<file path="src/rtl/alu_exec.sv">
// alu_exec: 16-bit execute unit with a valid/ready handshake on each side.
// Logic ops and add/sub finish in one cycle. Shifts move SHIFT_STEP bits per
// BUSY cycle. MUL is an optional 16-cycle unsigned shift-add multiplier.
// Build option: define ALU_EXEC_MUL_EN to include the multiplier. Without it,
// op 111 completes in one cycle with result 0 and flag_z set.
module alu_exec #(
    parameter int SHIFT_STEP = 1    // bits shifted per BUSY cycle: 1, 2 or 4
) (
    input  logic        CLK,
    input  logic        RST,
    input  logic        in_valid,
    output logic        in_ready,
    input  logic [2:0]  op,
    input  logic [15:0] a,
    input  logic [15:0] b,
    output logic        out_valid,
    input  logic        out_ready,
    output logic [15:0] result,
    output logic        flag_z,
    output logic        flag_n,
    output logic        flag_c,
    output logic        flag_v
);

    localparam logic [2:0] OP_ADD = 3'b000;
    localparam logic [2:0] OP_SUB = 3'b001;
    localparam logic [2:0] OP_AND = 3'b010;
    localparam logic [2:0] OP_OR  = 3'b011;
    localparam logic [2:0] OP_XOR = 3'b100;
    localparam logic [2:0] OP_SHL = 3'b101;
    localparam logic [2:0] OP_SRA = 3'b110;
`ifdef ALU_EXEC_MUL_EN
    localparam logic [2:0] OP_MUL = 3'b111;
`endif

    typedef enum logic [1:0] {
        IDLE = 2'd0,
        BUSY = 2'd1,
        DONE = 2'd2
    } state_t;

    state_t      state_reg, state_next;
    logic [2:0]  op_reg, op_next;
    logic [15:0] work_reg, work_next;      // partially shifted operand
    logic [4:0]  cnt_reg, cnt_next;        // remaining shift bits or MUL iterations
    logic [15:0] result_reg, result_next;
    logic        flag_z_reg, flag_z_next;
    logic        flag_n_reg, flag_n_next;
    logic        flag_c_reg, flag_c_next;
    logic        flag_v_reg, flag_v_next;

`ifdef ALU_EXEC_MUL_EN
    logic [31:0] mcand_reg, mcand_next;    // multiplicand, shifted left each step
    logic [15:0] mplier_reg, mplier_next;  // multiplier, shifted right each step
    logic [31:0] prod_reg, prod_next;      // running partial product
`endif

    // Values written into result/flags on the edge that enters DONE
    logic        load_result;
    logic [15:0] res_calc;
    logic        c_calc;
    logic        v_calc;
    logic [16:0] sum17;

    // Shift stage: one candidate per possible step size, selected by step_amt.
    // The last step is clipped so the total never exceeds the requested amount.
    logic [4:0]  step_amt;
    logic [15:0] shl_cand  [SHIFT_STEP:1];
    logic [15:0] sra_cand  [SHIFT_STEP:1];
    logic        cout_cand [SHIFT_STEP:1];
    logic [15:0] shl_sel;
    logic [15:0] sra_sel;
    logic        shl_out;

    assign step_amt = (cnt_reg < 5'(SHIFT_STEP)) ? cnt_reg : 5'(SHIFT_STEP);

    generate
        for (genvar gi = 1; gi <= SHIFT_STEP; gi++) begin : g_shift
            assign shl_cand[gi]  = work_reg << gi;
            assign sra_cand[gi]  = 16'($signed(work_reg) >>> gi);
            assign cout_cand[gi] = work_reg[16-gi];  // last bit pushed out by SHL
        end
    endgenerate

    // Pick the shift candidate that matches this cycle's step size
    always_comb begin
        shl_sel = work_reg;
        sra_sel = work_reg;
        shl_out = 1'b0;
        for (int i = 1; i <= SHIFT_STEP; i++) begin
            if (step_amt == 5'(i)) begin
                shl_sel = shl_cand[i];
                sra_sel = sra_cand[i];
                shl_out = cout_cand[i];
            end
        end
    end

    // Next-state, datapath next values and handshake outputs
    always_comb begin
        state_next  = state_reg;
        op_next     = op_reg;
        work_next   = work_reg;
        cnt_next    = cnt_reg;
        result_next = result_reg;
        flag_z_next = flag_z_reg;
        flag_n_next = flag_n_reg;
        flag_c_next = flag_c_reg;
        flag_v_next = flag_v_reg;
`ifdef ALU_EXEC_MUL_EN
        mcand_next  = mcand_reg;
        mplier_next = mplier_reg;
        prod_next   = prod_reg;
`endif
        load_result = 1'b0;
        res_calc    = 16'h0000;
        c_calc      = 1'b0;
        v_calc      = 1'b0;
        sum17       = 17'h00000;
        in_ready    = 1'b0;
        out_valid   = 1'b0;

        case (state_reg)
            IDLE: begin
                in_ready = 1'b1;
                if (in_valid) begin
                    op_next = op;
                    case (op)
                        OP_ADD: begin
                            sum17       = {1'b0, a} + {1'b0, b};
                            res_calc    = sum17[15:0];
                            c_calc      = sum17[16];
                            v_calc      = (a[15] == b[15]) && (sum17[15] != a[15]);
                            load_result = 1'b1;
                            state_next  = DONE;
                        end
                        OP_SUB: begin
                            // carry = 1 means no borrow
                            sum17       = {1'b0, a} + {1'b0, ~b} + 17'd1;
                            res_calc    = sum17[15:0];
                            c_calc      = sum17[16];
                            v_calc      = (a[15] != b[15]) && (sum17[15] != a[15]);
                            load_result = 1'b1;
                            state_next  = DONE;
                        end
                        OP_AND: begin
                            res_calc    = a & b;
                            load_result = 1'b1;
                            state_next  = DONE;
                        end
                        OP_OR: begin
                            res_calc    = a | b;
                            load_result = 1'b1;
                            state_next  = DONE;
                        end
                        OP_XOR: begin
                            res_calc    = a ^ b;
                            load_result = 1'b1;
                            state_next  = DONE;
                        end
                        OP_SHL, OP_SRA: begin
                            if (b[3:0] == 4'd0) begin
                                res_calc    = a;
                                load_result = 1'b1;
                                state_next  = DONE;
                            end else begin
                                work_next  = a;
                                cnt_next   = {1'b0, b[3:0]};
                                state_next = BUSY;
                            end
                        end
                        default: begin
`ifdef ALU_EXEC_MUL_EN
                            mcand_next  = {16'h0000, a};
                            mplier_next = b;
                            prod_next   = 32'h0000_0000;
                            cnt_next    = 5'd16;
                            state_next  = BUSY;
`else
                            res_calc    = 16'h0000;
                            load_result = 1'b1;
                            state_next  = DONE;
`endif
                        end
                    endcase
                end
            end
            BUSY: begin
`ifdef ALU_EXEC_MUL_EN
                if (op_reg == OP_MUL) begin
                    if (mplier_reg[0]) begin
                        prod_next = prod_reg + mcand_reg;
                    end
                    mcand_next  = {mcand_reg[30:0], 1'b0};
                    mplier_next = {1'b0, mplier_reg[15:1]};
                    cnt_next    = cnt_reg - 5'd1;
                    if (cnt_reg == 5'd1) begin
                        res_calc    = prod_next[15:0];
                        c_calc      = |prod_next[31:16];
                        load_result = 1'b1;
                        state_next  = DONE;
                    end
                end else
`endif
                begin
                    work_next = (op_reg == OP_SHL) ? shl_sel : sra_sel;
                    cnt_next  = cnt_reg - step_amt;
                    if (cnt_next == 5'd0) begin
                        res_calc    = work_next;
                        c_calc      = (op_reg == OP_SHL) ? shl_out : 1'b0;
                        load_result = 1'b1;
                        state_next  = DONE;
                    end
                end
            end
            DONE: begin
                out_valid = 1'b1;
                if (out_ready) begin
                    state_next = IDLE;
                end
            end
            default: begin
                state_next = IDLE;
            end
        endcase

        if (load_result) begin
            result_next = res_calc;
            flag_z_next = (res_calc == 16'h0000);
            flag_n_next = res_calc[15];
            flag_c_next = c_calc;
            flag_v_next = v_calc;
        end
    end

    // FSM state register; reset aborts any operation in flight
    always_ff @(posedge CLK or posedge RST) begin
        if (RST) begin
            state_reg <= IDLE;
        end else begin
            state_reg <= state_next;
        end
    end

    // Captured operands, iteration state and the registered result/flags
    always_ff @(posedge CLK or posedge RST) begin
        if (RST) begin
            op_reg     <= 3'b000;
            work_reg   <= 16'h0000;
            cnt_reg    <= 5'd0;
            result_reg <= 16'h0000;
            flag_z_reg <= 1'b0;
            flag_n_reg <= 1'b0;
            flag_c_reg <= 1'b0;
            flag_v_reg <= 1'b0;
        end else begin
            op_reg     <= op_next;
            work_reg   <= work_next;
            cnt_reg    <= cnt_next;
            result_reg <= result_next;
            flag_z_reg <= flag_z_next;
            flag_n_reg <= flag_n_next;
            flag_c_reg <= flag_c_next;
            flag_v_reg <= flag_v_next;
        end
    end

`ifdef ALU_EXEC_MUL_EN
    // Shift-add multiplier registers
    always_ff @(posedge CLK or posedge RST) begin
        if (RST) begin
            mcand_reg  <= 32'h0000_0000;
            mplier_reg <= 16'h0000;
            prod_reg   <= 32'h0000_0000;
        end else begin
            mcand_reg  <= mcand_next;
            mplier_reg <= mplier_next;
            prod_reg   <= prod_next;
        end
    end
`endif

    assign result = result_reg;
    assign flag_z = flag_z_reg;
    assign flag_n = flag_n_reg;
    assign flag_c = flag_c_reg;
    assign flag_v = flag_v_reg;

endmodule

</file>
<file path="config.mk">
export PLATFORM = ihp-sg13g2
export DESIGN_NAME = alu_exec
export DESIGN_NICKNAME = d
export VERILOG_FILES = /design/src/rtl/alu_exec.sv
export SDC_FILE = /design/constraint.sdc
export NUM_CORES = 1
export LEC_CHECK = 0
export BUFFER_PORTS_ARGS = -buffer_cell sg13g2_buf_2
export CAP_MARGIN = 20
export CORE_MARGIN = 20
export CORE_UTILIZATION = 45
export DETAILED_ROUTE_END_ITERATION = 7
export PLACE_DENSITY = 0.64
export SKIP_CTS_REPAIR_TIMING = 1
export SYNTH_ARGS = -nofsm -noshare
export SYNTH_HDL_FRONTEND = slang
export SYNTH_SLANG_ARGS = --single-unit
</file>
<file path="constraint.sdc">
create_clock -name CLK -period 5.37 [get_ports CLK]
set_input_delay 0.2685 -clock CLK [delete_from_list [all_inputs] [get_ports CLK]]
set_output_delay 0.2685 -clock CLK [all_outputs]
set_load 0.01 [all_outputs]
</file>
; ---- Word-level counts from Yosys, hierarchy flattened
; Index checks and enable logic that the tools add are counted.
[word_totals]
reg_bits = 46
inputBits = 39
out_inout_bits = 22
wordCells = 88
[op_classes]
addsub = 4
magnitude_cmp = 1
eq_ne = 19
mux = 39
bitwise_logic = 4
reduce_logical = 12
[op_table]
columns = op, n
row1 = two-way mux 16 bit, 8
row2 = case mux 16 bit (6 select lines), 1
row3 = case mux 16 bit (2 select lines), 2
row4 = adder 16 x 16 -> 17 bit, 2
row5 = two-way mux 5 bit, 4
row6 = adder 17 x 1 -> 17 bit (second input constant), 1
row7 = AND 16 bit, 1
row8 = logical NOT 16 bit, 1
row9 = NOT 16 bit, 1
row10 = bitwise OR 16 bit, 1
row11 = XOR 16 bit, 1
row12 = two-way mux 15 bit, 1
row13 = equality test 3 bit (second input constant), 4
row14 = two-way mux 1 bit, 12
row15 = two-way mux 2 bit, 5
row16 = case mux 5 bit (2 select lines), 1
row17 = inequality test 2 bit (second input constant), 4
row18 = case mux 1 bit (2 select lines), 4
row19 = equality test 3 x 2 -> 1 bit (second input constant), 2
row20 = case mux 2 bit (3 select lines), 1
row21 = equality test 5 x 1 -> 1 bit (second input constant), 1
row22 = logical NOT 5 bit, 1
row23 = less-than comparator 5 x 1 -> 1 bit (second input constant), 1
row24 = subtractor 5 bit, 1
row25 = 15 further kinds, 18

; ---- Logic depth before layout (Yosys ltp)
[logic_depth]
ltp_word = 8
mapped_depth = 15

; ---- Worst setup path after synthesis
; OpenSTA, ideal clock, no wires.
[synth_path]
kind = input port to flip-flop
from = in b[6]
to = reg flag_z_reg (netlist: flag_z)
setup_ns = 0.129
arrival_ns = 1.860
required_ns = 5.241
slack_ns = 3.381
stages = 13
cell_sequence = xnor2_1 -> or4_1 -> buf_8 -> nand4_1 -> a21o_2 -> a221oi_1 -> o21ai_1 -> buf_2 -> mux2_1 -> a22oi_1 -> a221oi_1 -> nand4_1 -> o21ai_1
[synth_via]
elab_chain_len = 7
[synth_rtl]
columns = item, line
row1 = "start, declared", 15  ; input logic [15:0] b,
row2 = NOT 16 bit, 139  ; sum17 = {1'b0, a} + {1'b0, ~b} + 17'd1;
row3 = adder 16 x 16 -> 17 bit, 139
row4 = adder 17 x 1 -> 17 bit, 139
row5 = case mux 16 bit (6 select lines) (*), 128  ; case (op)
row6 = two-way mux 16 bit (*), 126  ; if (in_valid) begin
row7 = case mux 16 bit (2 select lines) (*), 123  ; case (state_reg)
row8 = logical NOT 16 bit (*), 229  ; flag_z_next = (res_calc == 16'h0000);
row9 = "end signal, assigned", 261  ; flag_z_reg <= flag_z_next;
row10 = "end, declared", 47  ; logic flag_z_reg, flag_z_next;
; Every way passes the cells marked *; elsewhere a longest branch is shown, timed or not.
; A chain may end at the register's enable or synchronous reset.

; ---- Final worst setup path
[layout_path]
from = in a[0]
to = reg flag_z_reg (netlist: flag_z)
[layout_via]
elab_chain_len = 6
[layout_rtl]
columns = item, line
row1 = "start, declared", 14  ; input logic [15:0] a,
row2 = adder 16 x 16 -> 17 bit, 139
row3 = adder 17 x 1 -> 17 bit, 139
row4 = case mux 16 bit (6 select lines) (*), 128
row5 = two-way mux 16 bit (*), 126
row6 = case mux 16 bit (2 select lines) (*), 123
row7 = logical NOT 16 bit (*), 229
; Marks and branches as above.

==> metrics <==
status=finished, final reports clean; antenna cells=0; Max-slew headroom=0.7997; routed length on Metal2=13100 um; area taken by multi-input logic gates=7247 um2; Layout Nets=1030; Ys Warns=1; root buffer cell=buf_8; Worst setup EP type=flip-flop; Combinational Power Share=0.426; switching share of power=0.3639; largest net degree at the start of global routing=9; CTS tree=done; crit-path max FO=8; DR vias/cell=7.075; maximum operating frequency=387.8 MHz; Worst path most repeated cell=nand4_1; TNS Setup=0 ns; worst path bufs/invs=2; CP top delay family=simple AND/OR/NAND/NOR gates; TritonCTS Buffers=9; die extent in x=193.5 um; routed len/inst=29.67 um; synthesized instance count=937; post-synthesis cell type count=36; Worst Hold Class=reg -> reg; vias in the first global route=6674; First DRT Iteration DRCs=487; Post-Route WL=29440 um; ratio of cells with drive above 1 in the final layout=0.08065; IR drop worst, VDD=1.382 mV; crit path cell chain=buf_2, buf_1, nand2b_2, a221oi_1, a21o_1, nand4_1, nand4_1, a221oi_1, or3_1, nand4_1, nor2_2, nand4_1, o21ai_1; Avg Cell Area, Syn=11.31 um2; clock group share of total power=0.130; Post-Syn Area=10600 um2; Final setup viols=0; floorplan row count=39; Top Ports=61; non-filler cells, final=992; fill count=1473; final slew viol count=0; # Taps=0; first-pass GRT wire length=44790 um; die height=193.5 um; worst skew pair latency=0.18 ns; Metal3 WL post-DR=14410 um; initial antenna violation count=0; crit path max-delay cell type=a221oi_1; DRT Pass-1 Iters=5; WL Metal4=1881 um; I/O Buffers=60; slowest stage delay, CP=0.47 ns; register share of total power=0.444; Static Leakage=749.1 nW; period utilisation layout=0.4802; DRC Markers=0; CP Data Arrival Time=2.62 ns; Worst EP required=5.41 ns; crit path kind=in -> reg; Psw=0.0005988 W; CTS Sinks=45; Mapped Nets=976; via count=7018; Detail Placement HPWL=24010 um; clk slew on worst S/H paths=0.03 ns; Initial Util=0.4697; max-fanout violation count=0; FF+latch area=2205 um2; CORE AREA=22570 um2; P&R area growth vs syn=4.278%; die area=37440 um2; RSZ-0062 raised after global routing=no; Hold Fails Final Rpt=0; Slew @ Worst Pin=0.5021 ns; clock buffer depth=2; top sig layer=Metal5; grt ovf=0; sequential area share after synthesis=0.2080; Pwr per Cell Area=148.9 nW/um2; GP Congestion=0.5435; placed instance count=980; H-Tree Depth=3; remaining antenna violation count=0; minimum clock period=2.579 ns; crit path launch type=input pin; clk_skew=0.003984 ns; GRT Overall Usage=0.1044; Max Cap Viol=0; Pint=0.001046 W; post-synthesis register bit count=45
## through the flow
step / total power, W / worst slack (ns) / cell area (um2) / util / hold slack (ns)
after floorplan: 0.001197 / 3.381 / 10600 / - / 0.2550
after global placement: 0.001429 / 2.711 / 10830 / 0.4796 / 0.2775
after detailed placement: 0.001429 / 2.722 / 10830 / 0.4796 / 0.2834
after CTS: 0.001647 / 2.901 / 11060 / 0.4898 / 0.2915
after global routing: 0.001752 / 2.679 / 11060 / 0.4898 / 0.3102
final: 0.001646 / 2.791 / 11060 / 0.4898 / 0.2858
## power by group through the flow
stage | Sequential [W] | Combinational [W] | Clock [W]
after global placement | 0.000736 | 0.000693 | 0
final | 0.000731 | 0.000701 | 0.000213
after global routing | 0.000746 | 0.000776 | 0.000231
after detailed placement | 0.000737 | 0.000692 | 0
after CTS | 0.000733 | 0.000696 | 0.000218
after floorplan | 0.000722 | 0.000475 | 0
## synth_stat cells (all sizes together)
master / n / area [um2]
and2: 24 / 217.7
dfrbpq: 45 / 2204
mux2: 14 / 254.0
a221oi: 31 / 450.0
xor2: 10 / 145.2
nor2b: 20 / 188.7
and3: 7 / 88.91
nor3: 24 / 225.0
buf: 100 / 921.7
inv: 42 / 228.6
o21ai: 115 / 1043
a21o: 22 / 281.2
or3: 9 / 114.3
nor4: 15 / 185.1
or4: 5 / 72.58
nand3b: 7 / 88.91
nand2: 111 / 805.6
nand3: 47 / 426.4
xnor2: 14 / 203.2
nand4: 25 / 272.2
a21oi: 65 / 595.1
or2: 11 / 99.79
and4: 6 / 87.09
nand2b: 21 / 201.4
a22oi: 35 / 379.7
nor2: 112 / 820.1
## final cells by class
type,instances,share of cell area
sequential,45,0.1994
inverter,42,0.02068
multi-input combinational,750,0.6555
clock buffer,9,0.01920
clock inverter,3,0.001477
timing repair buffer,143,0.1037
## tightest hold or removal path: cells and delay by family, from the launching register on
kind	cells	cell delay, ns
AO/OA/AOI/OAI	1	0.03
flip-flops	1	0.19
buffers and inverters	1	0.04
## per-layer routing
metal | vias up | track usage
Metal5 | - | 0
Metal2 | 3331 | 0.2433
Metal4 | 6 | 0.001203
Metal1 | 3410 | -
Metal3 | 271 | 0.1797
## logic make-up after synthesis
family	share of synthesized area
flip-flops	0.2080
AO/OA/AOI/OAI	0.2594
multiplexers	0.02396
buffers and inverters	0.1085
XOR/XNOR	0.03286
AND/OR/NAND/NOR	0.3673
## path summary, 6_finish.rpt
kind                             from    endpoint  slack (ns)  cells after the start
setup / recovery                 a[0]      flag_z        2.79                     13
hold / removal             cnt_reg[4]  cnt_reg[4]        0.29                      2
setup reg to reg           cnt_reg[3]      flag_z        3.09                     11
hold reg to reg            cnt_reg[4]  cnt_reg[4]        0.29                      2
max in group asynchronous         RST      flag_v        4.25                      5
min in group asynchronous         RST   result[6]        0.45                      2
## layout by cell type (no fill, tap or decap)
cell type and instances:
nand2b_1 19, o21ai_1 115, a21o_1 21, a21oi_2 1
a21oi_1 64, and4_1 6, nor3_1 23, buf_2 60
nor3_2 1, a221oi_1 31, nand2b_2 2, inv_1 45
nor2_1 110, nor4_1 13, and3_1 7, a22oi_1 35
nor2b_2 2, nand4_1 25, or4_1 5, nor2b_1 18
mux2_1 14, dfrbpq_1 45, buf_1 83, nand2_1 111
or2_1 11, xor2_1 10, nand3b_1 7, or3_1 9
nor2_2 2, xnor2_1 14, and2_1 24, buf_8 9
a21o_2 1, nand3_1 47, nor4_2 2
(Power assumes the default switching activity.)
